**config.mk**
```make
export PLATFORM = ihp-sg13g2
export DESIGN_NAME = uart_led7_cmd_ctrl
export DESIGN_NICKNAME = d
export VERILOG_FILES = /design/src/rtl/uart_led7_cmd_ctrl_pkg.sv /design/src/rtl/uart_led7_cmd_ctrl_seg7_decoder.sv /design/src/rtl/uart_led7_cmd_ctrl.sv
export SDC_FILE = /design/constraint.sdc
export NUM_CORES = 1
export LEC_CHECK = 0
export ABC_AREA = 1
export BUFFER_PORTS_ARGS = -buffer_cell sg13g2_buf_4
export CORE_MARGIN = 20
export CORE_UTILIZATION = 45
export CTS_BUF_LIST = sg13g2_buf_4
export DETAILED_ROUTE_END_ITERATION = 16
export GPL_ROUTABILITY_DRIVEN = 0
export PLACE_DENSITY = 0.71
export SLEW_MARGIN = 20
export SYNTH_ARGS = -nofsm -noshare
export SYNTH_HDL_FRONTEND = slang
export SYNTH_SLANG_ARGS = --single-unit
export TNS_END_PERCENT = 50
```
**constraint.sdc**
```tcl
create_clock -name clk -period 1.5 [get_ports clk]
set_clock_uncertainty 0.05 [all_clocks]
set_input_delay 0.225 -clock clk [delete_from_list [all_inputs] [get_ports clk]]
set_output_delay 0.225 -clock clk [all_outputs]
set_load 0.01 [all_outputs]
```
**src/rtl/uart_led7_cmd_ctrl_pkg.sv**
```systemverilog
// Shared types, framing constants and the active-low 7-segment table for the
// UART-driven LED command controller.
package led7_pkg;

    typedef enum logic [1:0] {
        IDLE = 2'd0,
        ADDR = 2'd1,
        DATA = 2'd2,
        CHK  = 2'd3
    } state_t;

    localparam logic [7:0] HDR_BYTE = 8'hA5;
    localparam logic [7:0] ADDR_ALL = 8'hFF;

    // code = {blank, val[3:0]}; result is {g,f,e,d,c,b,a}, 0 lights a segment
    function automatic logic [6:0] seg7_code(input logic [4:0] code);
        logic [6:0] seg;
        if (code[4]) begin
            seg = 7'b1111111;
        end else begin
            case (code[3:0])
                4'h0: seg = 7'b1000000;
                4'h1: seg = 7'b1111001;
                4'h2: seg = 7'b0100100;
                4'h3: seg = 7'b0110000;
                4'h4: seg = 7'b0011001;
                4'h5: seg = 7'b0010010;
                4'h6: seg = 7'b0000010;
                4'h7: seg = 7'b1111000;
                4'h8: seg = 7'b0000000;
                4'h9: seg = 7'b0010000;
                4'hA: seg = 7'b0001000;
                4'hB: seg = 7'b0000011;
                4'hC: seg = 7'b1000110;
                4'hD: seg = 7'b0100001;
                4'hE: seg = 7'b0000110;
                default: seg = 7'b0001110;
            endcase
        end
        return seg;
    endfunction

endpackage

```
**src/rtl/uart_led7_cmd_ctrl_seg7_decoder.sv**
```systemverilog
// Combinational hex-to-segment decoder for one digit, blank bit in in[4].
module seg7_decoder
    import led7_pkg::*;
(
    input  logic [4:0] in,
    output logic [6:0] out
);

    assign out = seg7_code(in);

endmodule

```
**src/rtl/uart_led7_cmd_ctrl.sv**
```systemverilog
// Parses A5/ADDR/DATA/CHK byte frames from the UART receiver, writes the
// per-digit display registers and drives the active-low segment bank.
module uart_led7_cmd_ctrl
    import led7_pkg::*;
#(
    parameter int CLK_FREQ     = 50,
    parameter int BIT_RATE     = 115200,
    parameter int NUM_DIGITS   = 4,
    parameter int TIMEOUT_BITS = 20
) (
    input  logic                    clk,
    input  logic                    resetn,
    input  logic [7:0]              rx_data,
    input  logic                    rx_valid,
    input  logic                    rx_err,
    output logic [7*NUM_DIGITS-1:0] hex,
    output logic                    frame_ok,
    output logic                    frame_err
);

    localparam int T  = CLK_FREQ * 1000000 / BIT_RATE * TIMEOUT_BITS;
    localparam int CW = $clog2(T);
    localparam logic [CW-1:0] CNT_LAST = CW'(T - 1);
    localparam logic [4:0] DIGIT_BLANK = 5'b10000;

    state_t        state_reg, state_next;
    logic [7:0]    addr_reg, addr_next;
    logic [7:0]    data_reg, data_next;
    logic [CW-1:0] cnt_reg, cnt_next;
    logic          ok_reg, ok_next;
    logic          err_reg, err_next;
    logic          wr_en;
    logic          frame_good;

    logic [4:0]    digit_reg [NUM_DIGITS];

    // The incoming byte is the checksum when this is evaluated in CHK
    assign frame_good = (rx_data == (addr_reg ^ data_reg)) &&
                        ((addr_reg == ADDR_ALL) || (addr_reg < 8'(NUM_DIGITS)));

    always_ff @(posedge clk) begin
        if (!resetn) begin
            state_reg <= IDLE;
            addr_reg  <= '0;
            data_reg  <= '0;
            cnt_reg   <= '0;
            ok_reg    <= 1'b0;
            err_reg   <= 1'b0;
        end else begin
            state_reg <= state_next;
            addr_reg  <= addr_next;
            data_reg  <= data_next;
            cnt_reg   <= cnt_next;
            ok_reg    <= ok_next;
            err_reg   <= err_next;
        end
    end

    // Priority: rx_err drops the byte, a byte beats a simultaneous timeout
    always_comb begin
        state_next = state_reg;
        addr_next  = addr_reg;
        data_next  = data_reg;
        cnt_next   = '0;
        ok_next    = 1'b0;
        err_next   = 1'b0;
        wr_en      = 1'b0;
        if (state_reg != IDLE) begin
            cnt_next = cnt_reg + 1'b1;
        end
        if (rx_err) begin
            cnt_next = '0;
            if (state_reg != IDLE) begin
                state_next = IDLE;
                err_next   = 1'b1;
            end
        end else if (rx_valid) begin
            cnt_next = '0;
            case (state_reg)
                IDLE: begin
                    if (rx_data == HDR_BYTE) begin
                        state_next = ADDR;
                    end
                end
                ADDR: begin
                    addr_next  = rx_data;
                    state_next = DATA;
                end
                DATA: begin
                    data_next  = rx_data;
                    state_next = CHK;
                end
                default: begin
                    state_next = IDLE;
                    if (frame_good) begin
                        wr_en   = 1'b1;
                        ok_next = 1'b1;
                    end else begin
                        err_next = 1'b1;
                    end
                end
            endcase
        end else if ((state_reg != IDLE) && (cnt_reg == CNT_LAST)) begin
            state_next = IDLE;
            cnt_next   = '0;
            err_next   = 1'b1;
        end
    end

    genvar gi;
    generate
        for (gi = 0; gi < NUM_DIGITS; gi++) begin : g_digit
            always_ff @(posedge clk) begin
                if (!resetn) begin
                    digit_reg[gi] <= DIGIT_BLANK;
                end else if (wr_en && ((addr_reg == ADDR_ALL) || (addr_reg == 8'(gi)))) begin
                    digit_reg[gi] <= data_reg[4:0];
                end
            end

            seg7_decoder u_dec (
                .in  (digit_reg[gi]),
                .out (hex[7*gi +: 7])
            );
        end
    endgenerate

    assign frame_ok  = ok_reg;
    assign frame_err = err_reg;

endmodule

```
# [Word-level counts from Yosys, hierarchy flattened]
# Memories as Yosys holds them, arrays and structs flattened.
# Cells that the tools add are included.
[op_classes] addsub=1 magnitude_cmp=1 n_eq_ne=11 mux=37 bitwise_logic=8 n_reduce_logical=20
[ops] operator="7-bit 2-to-1 mux" n=4
[ops] operator="1-bit 2-to-1 mux" n=23
[ops] operator="5-bit 2-to-1 mux" n=4
[ops] operator="8-bit by 2-bit == test with 1-bit output, second input constant" n=2
[ops] operator="8-bit == test, second input constant" n=2
[ops] operator="14-bit by 1-bit adder with 14-bit output, second input constant" n=1
[ops] operator="14-bit == test, second input constant" n=1
[ops] operator="2-bit 2-to-1 mux" n=5
[ops] operator="3-bit AND reduction" n=3
[ops] operator="8-bit by 1-bit == test with 1-bit output, second input constant" n=1
[ops] operator="8-bit == test" n=1
[ops] operator="8-bit zero test" n=1
[ops] operator="8-bit by 3-bit < comparator with 1-bit output, second input constant" n=1
[ops] operator="8-bit bitwise XOR" n=1
[ops] operator="1-bit logical AND" n=6
[ops] operator="2-bit one-hot mux with 3 select lines" n=1
[ops] operator="1-bit logical OR" n=5
[ops] operator="5-bit OR reduction" n=1
[ops] operator="4-bit != test, second input constant" n=1
[ops] operator="1-bit bitwise OR" n=4
[ops] operator="1-bit NOT" n=3
[ops] operator="3-bit nonzero test" n=1
[ops] operator="3-bit OR reduction" n=1
[ops] operator="2-bit by 1-bit == test with 1-bit output, second input constant" n=1
[ops] operator="4 further kinds" n=4
[word_totals] reg_bits=34 mem_bits_rw=20 rom_bits=448 in_bits=12 output_inout_bits=30 wordCells=89 n_memories=5
[memory_table] memory="(no name shown)" depth=16 word_bits=7 rd=1 rd_ports_with_merged_regs=0 write_ports=0 line="uart_led7_cmd_ctrl_pkg.sv:21" text="case (code[3:0])"
[memory_table] memory="(no name shown)" depth=16 word_bits=7 rd=1 rd_ports_with_merged_regs=0 write_ports=0 line="uart_led7_cmd_ctrl_pkg.sv:21"
[memory_table] memory="(no name shown)" depth=16 word_bits=7 rd=1 rd_ports_with_merged_regs=0 write_ports=0 line="uart_led7_cmd_ctrl_pkg.sv:21"
[memory_table] memory="(no name shown)" depth=16 word_bits=7 rd=1 rd_ports_with_merged_regs=0 write_ports=0 line="uart_led7_cmd_ctrl_pkg.sv:21"
[memory_table] memory="digit_reg" depth=4 word_bits=5 rd=4 rd_ports_with_merged_regs=0 write_ports=4 line="uart_led7_cmd_ctrl.sv:35" text="logic [4:0] digit_reg [NUM_DIGITS];"

# [Logic depth before layout (Yosys ltp)]
# Gate-level depths: netlist of the first run.
[depth] word_depth=12 mapped_depth=12 mapped_depth_nobuf=11

# [Modules after synthesis]
# Synthesis of the first run repeated with hierarchy kept, for this count alone.
[unflattened] hier_cells=492 hier_area_um2=6426.6
[by_module_without_submodules] module="uart_led7_cmd_ctrl" instances=1 cells_per_inst=328 area_each_um2=4956.9 seq_area_each_um2=2645.4
[by_module_without_submodules] module="seg7_decoder at g_digit[1].u_dec ..." instances=2 cells_per_inst=40 area_each_um2=348.4 seq_area_each_um2=0.0
[by_module_without_submodules] module="seg7_decoder at g_digit[0].u_dec" instances=1 cells_per_inst=46 area_each_um2=404.6 seq_area_each_um2=0.0
[by_module_without_submodules] module="seg7_decoder at g_digit[2].u_dec" instances=1 cells_per_inst=38 area_each_um2=368.3 seq_area_each_um2=0.0

# [Least setup slack after synthesis of the first run]
# Ideal clock, no wire load.
[synth_path] path_kind="register to register" startpoint="register addr_reg[0]" endpoint="memory digit_reg[0][2]" setup_time_ns=0.118 arrival_ns=1.195 required_time_ns=1.332 slack_ns=0.137 stages_incl_launch_ff=13 n_path_buf=2 synth_period_minus_slack_ns=1.363 path_cell_list="dfrbpq_1 buf_16 nand2_2 nor2_2 nand2_2 nand2_2 nand2_2 nor2_2 nand3_1 nor3_2 buf_8 nand3_1 nand2_1"
[synth_rtl] item="from (decl)" line="uart_led7_cmd_ctrl.sv:27" text="logic [7:0] addr_reg, addr_next;"
[synth_rtl] item="from (signal assigned)" line="uart_led7_cmd_ctrl.sv:51" text="addr_reg <= addr_next;"
[synth_rtl] item="to (decl)" line="uart_led7_cmd_ctrl.sv:35"

==> results of run 1 <==
-- cells in the final DEF (no fill, tap or decap) --
cell type and n:
nand2b_2 1, nor3_1 17, nor3_2 2, and3_1 1
a21o_1 2, inv_1 68, nand3_1 59, nor2b_1 7
o21ai_1 38, tiehi 54, and2_1 5, nor4_2 2
nand3b_1 4, nor2_2 3, nand2_2 4, dfrbpq_1 48
dfrbpq_2 6, inv_2 1, nand4_1 10, nor2b_2 2
a21oi_1 39, nand2_1 95, xnor2_1 13, or2_1 1
nor4_1 2, a21oi_2 3, nor2_1 50, buf_1 29
buf_4 51, xor2_1 2, nand2b_1 1, buf_2 2
-- path summary, 6_finish.rpt --
kind | endpoint | depth (start not counted)
setup / recovery | digit_reg[0][0] | 11
hold reg to reg | cnt_reg[0] | 1
setup reg to reg | digit_reg[0][0] | 11
hold / removal | addr_reg[6] | 3
-- stage by stage --
step / area (µm²) / TNS [ns] / hold slack [ns] / util [%] / power (W)
after floorplan: 6960 / 0 / 0.196 / - / 0.00211
after global placement: 7410 / 0 / 0.210 / 52.5 / 0.00215
after detailed placement: 7410 / 0 / 0.209 / 52.5 / 0.00215
after CTS: 7560 / 0 / 0.129 / 53.5 / 0.00268
after global routing: 7640 / -0.281 / 0.121 / 54.1 / 0.00277
final: 7640 / 0 / 0.145 / 54.1 / 0.00266
-- layer usage --
layer   vias up  global-route usage [%]
Metal5        -                       0
Metal1     1870                       -
Metal2     1442                    15.9
Metal4        0                       0
Metal3       67                    9.16
-- worst max-delay path: stages (launching register included) --
cell	delay [ns]
dfrbpq_2	0.24
xor2_1	0.15
nand2_1	0.07
nand2_1	0.04
nand2_1	0.08
nor2_1	0.09
nand3_1	0.11
buf_2	0.11
nor3_2	0.09
buf_4	0.14
nand3_1	0.08
nand2_1	0.05
-- kinds of logic after synthesis --
family,after synthesis,synth area share (%)
AO/OA/AOI/OAI,82,11.7
XOR/XNOR,15,3.31
buffers and inverters,97,10.6
flip-flops,54,40.2
other,1,0.110
AND/OR/NAND/NOR,266,34.0
-- power breakdown --
group	switching [W]	internal, W	total [W]
Sequential	0.0000110	0.00195	0.00196
Clock	0.000304	0.000225	0.000529
Combinational	0.000109	0.0000662	0.000176
-- cell type report --
type                       instances  area [µm²]
multi-input combinational        363        3240
timing repair buffer              73         838
inverter                          67         367
clock inverter                     2        10.9
fill                             819        6480
clock buffer                       9         131
sequential                        54        2660
tie                               54         392
-- timing repair --
action | in CTS | in global routing
setup buffers | 0 | 6
setup endpoints to repair | 1 | 22
pin swaps | 0 | 5
resized for setup | 1 | 9
==> key figures, run 1 <==
Status
  • Outcome: completed

Route
  • Final WL: 11400 µm
  • Vias per cell: 5.43
  • Drt pass-1 iters: 4
  • Top layer in use: Metal4
  • Metal4 Wirelength: 334 µm
  • Initial detailed-routing violation count: 153
  • Metal2 wire length: 6300 µm
  • Routed vias: 3379
  • Metal3 Wirelength: 4730 µm
  • ANT nets after route: 0
  • DRC viols: 0
  • Wire length per cell: 18.3 µm

Layout
  • Layout area overhead: 16.1%
  • Largest register FFs: 20
  • Share of cells above drive strength 1: 12.4%
  • Final Net Count: 634
  • Non-filler instance count after layout: 622
  • Antenna diode count: 0

Placed design
  • IO buf count: 41
  • Post-placement cell count: 605
  • Pre-CTS setup slack: 0.0104 ns
  • Dpl hpwl: 9260 µm

Clocking
  • CTS tree: built
  • Clk Latency, worst-skew pair: 0.24 ns
  • Clk sinks: 54
  • Total CTS buffers: 9
  • Clock Tree Root: buf_4
  • Clock transition at path regs: 0.06 ns
  • H-tree depth: 3
  • Deepest clock path buffer count: 2
  • Hold buffers post-CTS: 0

Synth
  • Yosys warns: 1
  • Ys flop type: dfrbpq_1
  • Top cell type's share of synthesized area: 40.2%
  • Commonest cells post-synth: nand2_1 (95), inv_1 (67), nand3_1 (59)
  • Most numerous cell in the Yosys netlist: nand2_1
  • FF+latch count, synth: 54
  • Synth top area cells: dfrbpq_1 (40%), nand2_1 (10%), nand3_1 (8.1%)
  • Post-synthesis sequential area ratio: 40.2%
  • Mapped Cells: 515
  • Mapped cell area: 0.00657 mm²
  • Yosys top cell by area: dfrbpq_1
  • Syn_area_per_cell: 12.8 µm²
  • Post-synth cell types: 32

Global routing
  • Initial antenna violation count: 0
  • Vias in the first global route: 3261
  • Overall Global Routing Usage: 6.05%
  • Pin count of the biggest net entering global routing: 9
  • Global route total overflow: 0
  • First-pass GRT wire length: 18700 µm

Floorplan
  • Initial Util: 46.6%
  • Die X: 161 µm
  • Tap cells: 0
  • Core area: 0.0141 mm²
  • Site Rows: 31
  • Die area: 0.0259 mm²
  • Die H: 161 µm
  • Ports: 42

STA
  • Slew margin rel.: 87.3%
  • Fmax: 705 MHz
  • # setup viols final: 0
  • Max-fanout violation count: 0
  • Tcrit/Tclk final: 94.6%
  • Final Hold Fails: 0
  • Count of final max-slew check failures: 0
  • Worst-Margin Slew: 0.319 ns
  • Final worst-path setup slack: 0.0813 ns
  • Tmin final: 1.42 ns

Setup path
  • Critical Path Source Type: flop
  • Max Fanout on Critical Path: 8
  • Crit path capture type: flop
  • Crit. Startpoint: addr_reg[0]
  • Crit Path Category: reg2reg
  • CP required: 1.57 ns
  • Reg2reg start: addr_reg[0]
  • Critical Path AT: 1.49 ns
  • Worst reg-to-reg setup slack: 0.08 ns

Min path
  • Hold Path Class: in2reg
  • Hold_sp: rx_data[6]

Power and ir drop
  • Worst VDD drop: 4460 µV
  • Pleak: 433 nW
  • Pwr Density: 349 mW/mm²

Job
  • MaxCap Viol Count: 0
Note: power is estimated with default switching activity, not from simulation.
==> run 2, diff against run 1 <==
--- a/config.mk
+++ b/config.mk
@@ -8,11 +8,12 @@
 export ABC_AREA = 1
 export BUFFER_PORTS_ARGS = -buffer_cell sg13g2_buf_4
 export CORE_MARGIN = 20
-export CORE_UTILIZATION = 45
+export CORE_UTILIZATION = 35
 export CTS_BUF_LIST = sg13g2_buf_4
 export DETAILED_ROUTE_END_ITERATION = 16
 export GPL_ROUTABILITY_DRIVEN = 0
-export PLACE_DENSITY = 0.71
+export PLACE_DENSITY = 0.59
+export SKIP_LAST_GASP = 1
 export SLEW_MARGIN = 20
 export SYNTH_ARGS = -nofsm -noshare
 export SYNTH_HDL_FRONTEND = slang
==> constraint.sdc (replaced) <==
create_clock -name clk -period 1.7 [get_ports clk]
set_clock_uncertainty 0.05 [all_clocks]
set_input_delay 0.255 -clock clk [delete_from_list [all_inputs] [get_ports clk]]
set_output_delay 0.255 -clock clk [all_outputs]
set_load 0.01 [all_outputs]
==> key figures, run 2 (synthesis results as in run 1) <==
Status
  • Outcome: completed

Layout
  • Commonest non-fill, non-tap cell in the layout: nand2_1
  • Non-filler instance count after layout: 603
  • Share of cells above drive strength 1: 10.8%
  • Largest register FFs: 20
  • Final Net Count: 615
  • Layout area overhead: 13.4%
  • Antenna diode count: 0
  • Filler Cells Inserted: 1181
  • Commonest non-fill, non-tap cells in the layout: nand2_1 (95), inv_1 (69), nand3_1 (59)

Power and ir drop
  • Switching Fraction: 16.3%
  • Pleak: 683 nW
  • Combinational fraction of design power: 6.4%
  • Pwr Total: 0.00235 W
  • Pint: 0.00197 W
  • Sw Pwr: 0.000384 W
  • Clk pwr share: 20.3%
  • Worst VDD drop: 7420 µV
  • Pwr Density: 316 mW/mm²
  • Register share of total power: 73.3%

Setup path
  • Worst reg-to-reg setup slack: 0.15 ns
  • Crit-path slowest cell: dfrbpq_1
  • Max stage delay on crit path: 0.27 ns
  • Reg2reg start: addr_reg[0]
  • Crit path capture type: flop
  • CP required: 1.77 ns
  • Most common cell on crit path: nand2_2
  • Critical Path Source Type: flop
  • Reg2Reg Depth: 11
  • Critical Path AT: 1.62 ns
  • Reg-to-reg endpoint: digit_reg[1][3]
  • Crit path max-delay family: simple AND/OR/NAND/NOR gates
  • Critical path cell sequence: nand2_2 > nor2_2 > nand2_2 > nand2_2 > nand2_2 > nor2_2 > nand3_1 > nor3_2 > buf_1 > nand3_1 > nand2_1
  • Crit Path Category: reg2reg
  • Number of buffers and inverters on the critical path: 1
  • Max Fanout on Critical Path: 7

STA
  • Tcrit/Tclk final: 91.2%
  • Worst-Margin Slew: 0.327 ns
  • Slew margin rel.: 86.9%
  • Setup TNS: 0 ns
  • Tmin final: 1.55 ns
  • Max-fanout violation count: 0
  • Fmax: 645 MHz
  • Count of final max-slew check failures: 0
  • # setup viols final: 0
  • Worst hold slack: 0.170 ns
  • Final Hold Fails: 0
  • RSZ-0062 raised after global routing: false

Global routing
  • Initial antenna violation count: 0
  • Pin count of the biggest net entering global routing: 9
  • Global route total overflow: 0
  • Vias in the first global route: 3297
  • Overall Global Routing Usage: 5.13%
  • First-pass GRT wire length: 18700 µm

Clocking
  • Deepest clock path buffer count: 2
  • Hold buffers post-CTS: 0
  • Total CTS buffers: 9
  • Clock transition at path regs: 0.05 ns
  • CTS tree: built
  • Post_cts resized: 0
  • Clk sinks: 54
  • H-tree depth: 3
  • Clk Latency, worst-skew pair: 0.24 ns
  • Clock Tree Root: buf_4
  • Post-CTS setup repair buffer count: 0

Min path
  • Hold Path Class: in2reg
  • Hold Path Sink: digit_reg[3][2]
  • Hold_sp: resetn
  • Hold Path Depth: 3

Placed design
  • Dpl hpwl: 9240 µm
  • IO buf count: 41
  • Post-placement cell count: 592

Floorplan
  • Die area: 0.0313 mm²
  • Die H: 177 µm
  • Site Rows: 35
  • Die X: 177 µm
  • Initial Util: 36.3%
  • Ports: 42
  • Tap cells: 0
  • Core area: 0.0181 mm²

Route
  • Final WL: 11600 µm
  • Wire length per cell: 19.2 µm
  • ANT nets after route: 0
  • DRC viols: 0
  • Vias per cell: 5.50
  • Drt pass-1 iters: 4
  • Initial detailed-routing violation count: 140
  • Routed vias: 3318

Job
  • MaxCap Viol Count: 0
## run 2: cell count changes in the layout (fill, tap and decap cells not counted)
cell / delta
buf_1: -16
dfrbpq_1: +6
dfrbpq_2: -6
buf_2: -2
buf_4: -1
inv_1: +1
inv_2: -1
nor3_1: +1
nor3_2: -1
nor4_1: +1
nor4_2: -1
## run 2: metal layers
metal | wire (µm) | GRT usage [%] | vias to the layer above
Metal1 | - | - | 1824
Metal2 | 6330 | 12.9 | 1435
Metal3 | 5080 | 8.18 | 57
Metal4 | 176 | 0 | 2
Metal5 | 7 | 0 | -
## run 2: final cells by class
type | instances | area [µm²] | share of cell area (%)
clock buffers | 9 | 131 | 1.75
multi-input cells | 363 | 3220 | 43.2
repair buffers | 54 | 689 | 9.25
inverters | 67 | 365 | 4.89
tie cells | 54 | 392 | 5.26
flip-flops and latches | 54 | 2650 | 35.5
clock inverters | 2 | 10.9 | 0.146
## run 2: stage by stage
step	utilization (%)	instance area, µm²	worst slack, ns
after floorplan	-	6960	0.327
after global placement	40.4	7310	0.147
after detailed placement	40.4	7310	0.110
after CTS	41.2	7460	0.136
after global routing	41.2	7460	0.0202
final	41.2	7460	0.149
## run 2: worst max path at each step
| stage | startpoint | endpoint | slack, ns | cells past startpoint |
|---|---|---|---|---|
| floorplan | rx_data[1] | digit_reg[0][2] | 0.33 | 10 |
| global placement | rx_data[0] | digit_reg[1][0] | 0.15 | 11 |
| detailed placement | rx_data[1] | digit_reg[1][3] | 0.11 | 10 |
| CTS | addr_reg[0] | digit_reg[1][3] | 0.14 | 11 |
| global route | addr_reg[1] | digit_reg[1][3] | 0.02 | 11 |
| finish | addr_reg[0] | digit_reg[1][3] | 0.15 | 11 |
## run 2: power groups by stage
stage	clock network, W	registers [W]	logic, W
4_1_cts	0.000502	0.00172	0.000149
2_1_floorplan	0	0.00175	0.000115
6_report	0.000478	0.00173	0.000150
5_1_grt	0.000545	0.00172	0.000170
3_5_place_dp	0	0.00175	0.000148
3_3_place_gp	0	0.00175	0.000148
## run 2: worst reg2reg max path, delay by kind of cell, from the launching register on
family | cells | stage delay, ns
buffers and inverters | 1 | 0.16
flip-flops | 1 | 0.27
AND/OR/NAND/NOR | 10 | 0.96
==> run 3, diff against run 2 <==
--- a/config.mk
+++ b/config.mk
@@ -13,9 +13,11 @@
 export DETAILED_ROUTE_END_ITERATION = 16
 export GPL_ROUTABILITY_DRIVEN = 0
 export PLACE_DENSITY = 0.59
+export SETUP_SLACK_MARGIN = 0.5
 export SKIP_LAST_GASP = 1
 export SLEW_MARGIN = 20
 export SYNTH_ARGS = -nofsm -noshare
 export SYNTH_HDL_FRONTEND = slang
+export SYNTH_HIERARCHICAL = 1
 export SYNTH_SLANG_ARGS = --single-unit
 export TNS_END_PERCENT = 50
==> key figures, run 3 <==
Status
  • Outcome: completed

STA
  • Max-fanout violation count: 0
  • RSZ-0062 raised after global routing: true
  • # setup viols final: 0
  • Final Hold Fails: 0
  • Count of final max-slew check failures: 0
  • Setup TNS: 0 ns
  • Worst hold slack: 0.148 ns
  • Slew margin rel.: 90.2%
  • Final worst-path setup slack: 0.358 ns
  • Fmax: 745 MHz
  • Tmin final: 1.34 ns
  • Worst-Margin Slew: 0.246 ns
  • Tcrit/Tclk final: 79.0%

Route
  • Vias per cell: 5.18
  • Metal3 Wirelength: 4970 µm
  • Routed vias: 3430
  • ANT nets after route: 0
  • Wire length per cell: 18.7 µm
  • Final WL: 12400 µm
  • DRC viols: 0
  • Initial detailed-routing violation count: 125
  • Metal2 wire length: 7230 µm
  • Drt pass-1 iters: 4
  • Metal4 Wirelength: 177 µm

Synth
  • Synth top area cells: dfrbpq_1 (41%), nand2_1 (11%), nand3_1 (6.4%)
  • Commonest cells post-synth: nand2_1 (96), inv_1 (56), dfrbpq_1 (54)
  • Yosys top cell by area: dfrbpq_1
  • Ys flop type: dfrbpq_1
  • Mapped Cells: 492
  • Top cell type's share of synthesized area: 41.2%
  • Post-synth cell types: 30
  • Mapped cell area: 0.00643 mm²
  • FF+latch count, synth: 54
  • Yosys warns: 7
  • Syn_area_per_cell: 13.1 µm²
  • Post-synthesis sequential area ratio: 41.2%
  • Most numerous cell in the Yosys netlist: nand2_1

Layout
  • Share of cells above drive strength 1: 27.0%
  • Commonest non-fill, non-tap cell in the layout: nand2_1
  • Commonest non-fill, non-tap cells in the layout: nand2_1 (88), inv_1 (58), tiehi (54)
  • Final Net Count: 669
  • Antenna diode count: 0
  • Post-route cell area: 0.00829 mm²
  • Layout area overhead: 29.0%
  • Largest register FFs: 20

Clocking
  • Clk sinks: 54
  • Clk Latency, worst-skew pair: 0.24 ns
  • Clock Tree Root: buf_4
  • Deepest clock path buffer count: 2
  • Total CTS buffers: 9
  • CTS tree: built
  • Hold buffers post-CTS: 0
  • H-tree depth: 3
  • Clock transition at path regs: 0.05 ns

Floorplan
  • Core area: 0.0178 mm²
  • Die X: 176 µm
  • Tap cells: 0
  • Initial Util: 36.0%
  • Site Rows: 35
  • Ports: 42
  • Die area: 0.0308 mm²
  • Die H: 176 µm

Setup path
  • Max Fanout on Critical Path: 2
  • Max stage delay on crit path: 0.20 ns
  • Critical Path Source Type: flop
  • Most common cell on crit path: buf_1
  • Crit Path Category: reg2reg
  • Crit-path slowest cell: dfrbpq_2
  • Crit path capture type: flop
  • Critical path cell sequence: nand2_2 > inv_2 > nand3_1 > nor2_2 > nand2_2 > buf_1 > buf_1 > buf_2 > buf_1 > buf_1 > buf_1 > buf_1 > buf_1 > inv_2 > nor3_2
  • Critical Path AT: 1.42 ns
  • CP required: 1.78 ns

Global routing
  • Initial antenna violation count: 0
  • First-pass GRT wire length: 19600 µm
  • Global route total overflow: 0
  • Overall Global Routing Usage: 5.36%
  • Pin count of the biggest net entering global routing: 9
  • Vias in the first global route: 3444

Min path
  • Hold Path Class: in2reg

Placed design
  • Dpl cell area: 0.00742 mm²
  • Dpl hpwl: 8870 µm
  • Pre-CTS setup slack: 0.192 ns
  • IO buf count: 41

Power and ir drop
  • Worst VDD drop: 8470 µV
  • Pwr Density: 279 mW/mm²
  • Pleak: 623 nW

Job
  • MaxCap Viol Count: 0
-- run 3: cell count changes in the layout (fill, tap and decap cells not counted), moves of 8 or more --
cell	before	now
buf_1	13	51
buf_2	0	12
dfrbpq_1	54	27
dfrbpq_2	0	27
inv_1	69	58
inv_2	0	8
inv_4	0	8
nand2_2	4	25
nand3_1	59	45
nor2_1	50	32
nor2_2	3	24
nor3_1	18	6
-- run 3: cells by family (layout without fill, tap and decap cells) --
family	after synthesis	after routing	share of synthesized area, %
other	1	54	0.113
xor gates and xnor gates	17	17	3.84
buffers and inverters	76	193	8.36
DFF	54	54	41.2
AOI/OAI and AO/OA	84	84	12.3
and+or+nand+nor	260	260	34.3
-- run 3: worst paths after layout --
| kind | end | cells past startpoint | from | slack (ns) |
|---|---|---|---|---|
| hold / removal | addr_reg[3] | 3 | rx_data[3] | 0.15 |
| hold reg to reg | cnt_reg[13] | 2 | cnt_reg[13] | 0.26 |
| setup / recovery | cnt_reg[5] | 15 | cnt_reg[1] | 0.36 |
| setup reg to reg | cnt_reg[5] | 15 | cnt_reg[1] | 0.36 |
-- run 3: cell type report --
| class | instances | area (µm²) |
|---|---|---|
| Clock buffer | 9 | 131 |
| Clock inverter | 7 | 38.1 |
| Fill cell | 1134 | 9550 |
| Inverter | 68 | 441 |
| Multi-Input combinational cell | 361 | 3410 |
| Sequential cell | 54 | 2690 |
| Tie cell | 54 | 392 |
| Timing Repair Buffer | 109 | 1180 |
-- run 3: routing by layer --
| metal | vias up | track usage (%) | share of wire [%] |
|---|---|---|---|
| Metal1 | 1910 | - | - |
| Metal2 | 1484 | 14.0 | 58 |
| Metal3 | 36 | 8.14 | 40 |
| Metal4 | 0 | 0.0589 | 1.4 |
| Metal5 | - | 0 | 0 |
-- run 3: metrics by stage --
| stage | power [W] | instances | util, % |
|---|---|---|---|
| after global routing | 0.00239 | 662 | 46.5 |
| after CTS | 0.00232 | 645 | 44.7 |
| after detailed placement | 0.00183 | 592 | 41.6 |
| after global placement | 0.00182 | 592 | 41.6 |
| after floorplan | 0.00179 | 545 | - |
| final | 0.00231 | 662 | 46.5 |
-- run 3: critical path, delay by kind of cell, from the launching register on --
kind	cells	cell delay, ns
AND/OR/NAND/NOR	5	0.36
flip-flops	1	0.20
buffers and inverters	10	0.63
-- run 3: where the power goes --
group / switching (W) / total (W) / internal (W)
logic: 0.0000638 / 0.000102 / 0.0000379
registers: 0.00000373 / 0.00171 / 0.00171
clock network: 0.000292 / 0.000501 / 0.000208
total: 0.000360 / 0.00231 / 0.00195
-- run 3: timing repair --
action                                  CTS  global route
endpoints found under the setup margin   61            66
setup buffers                            37            17
gates resized for setup                  30            51
pin swaps                                20            27
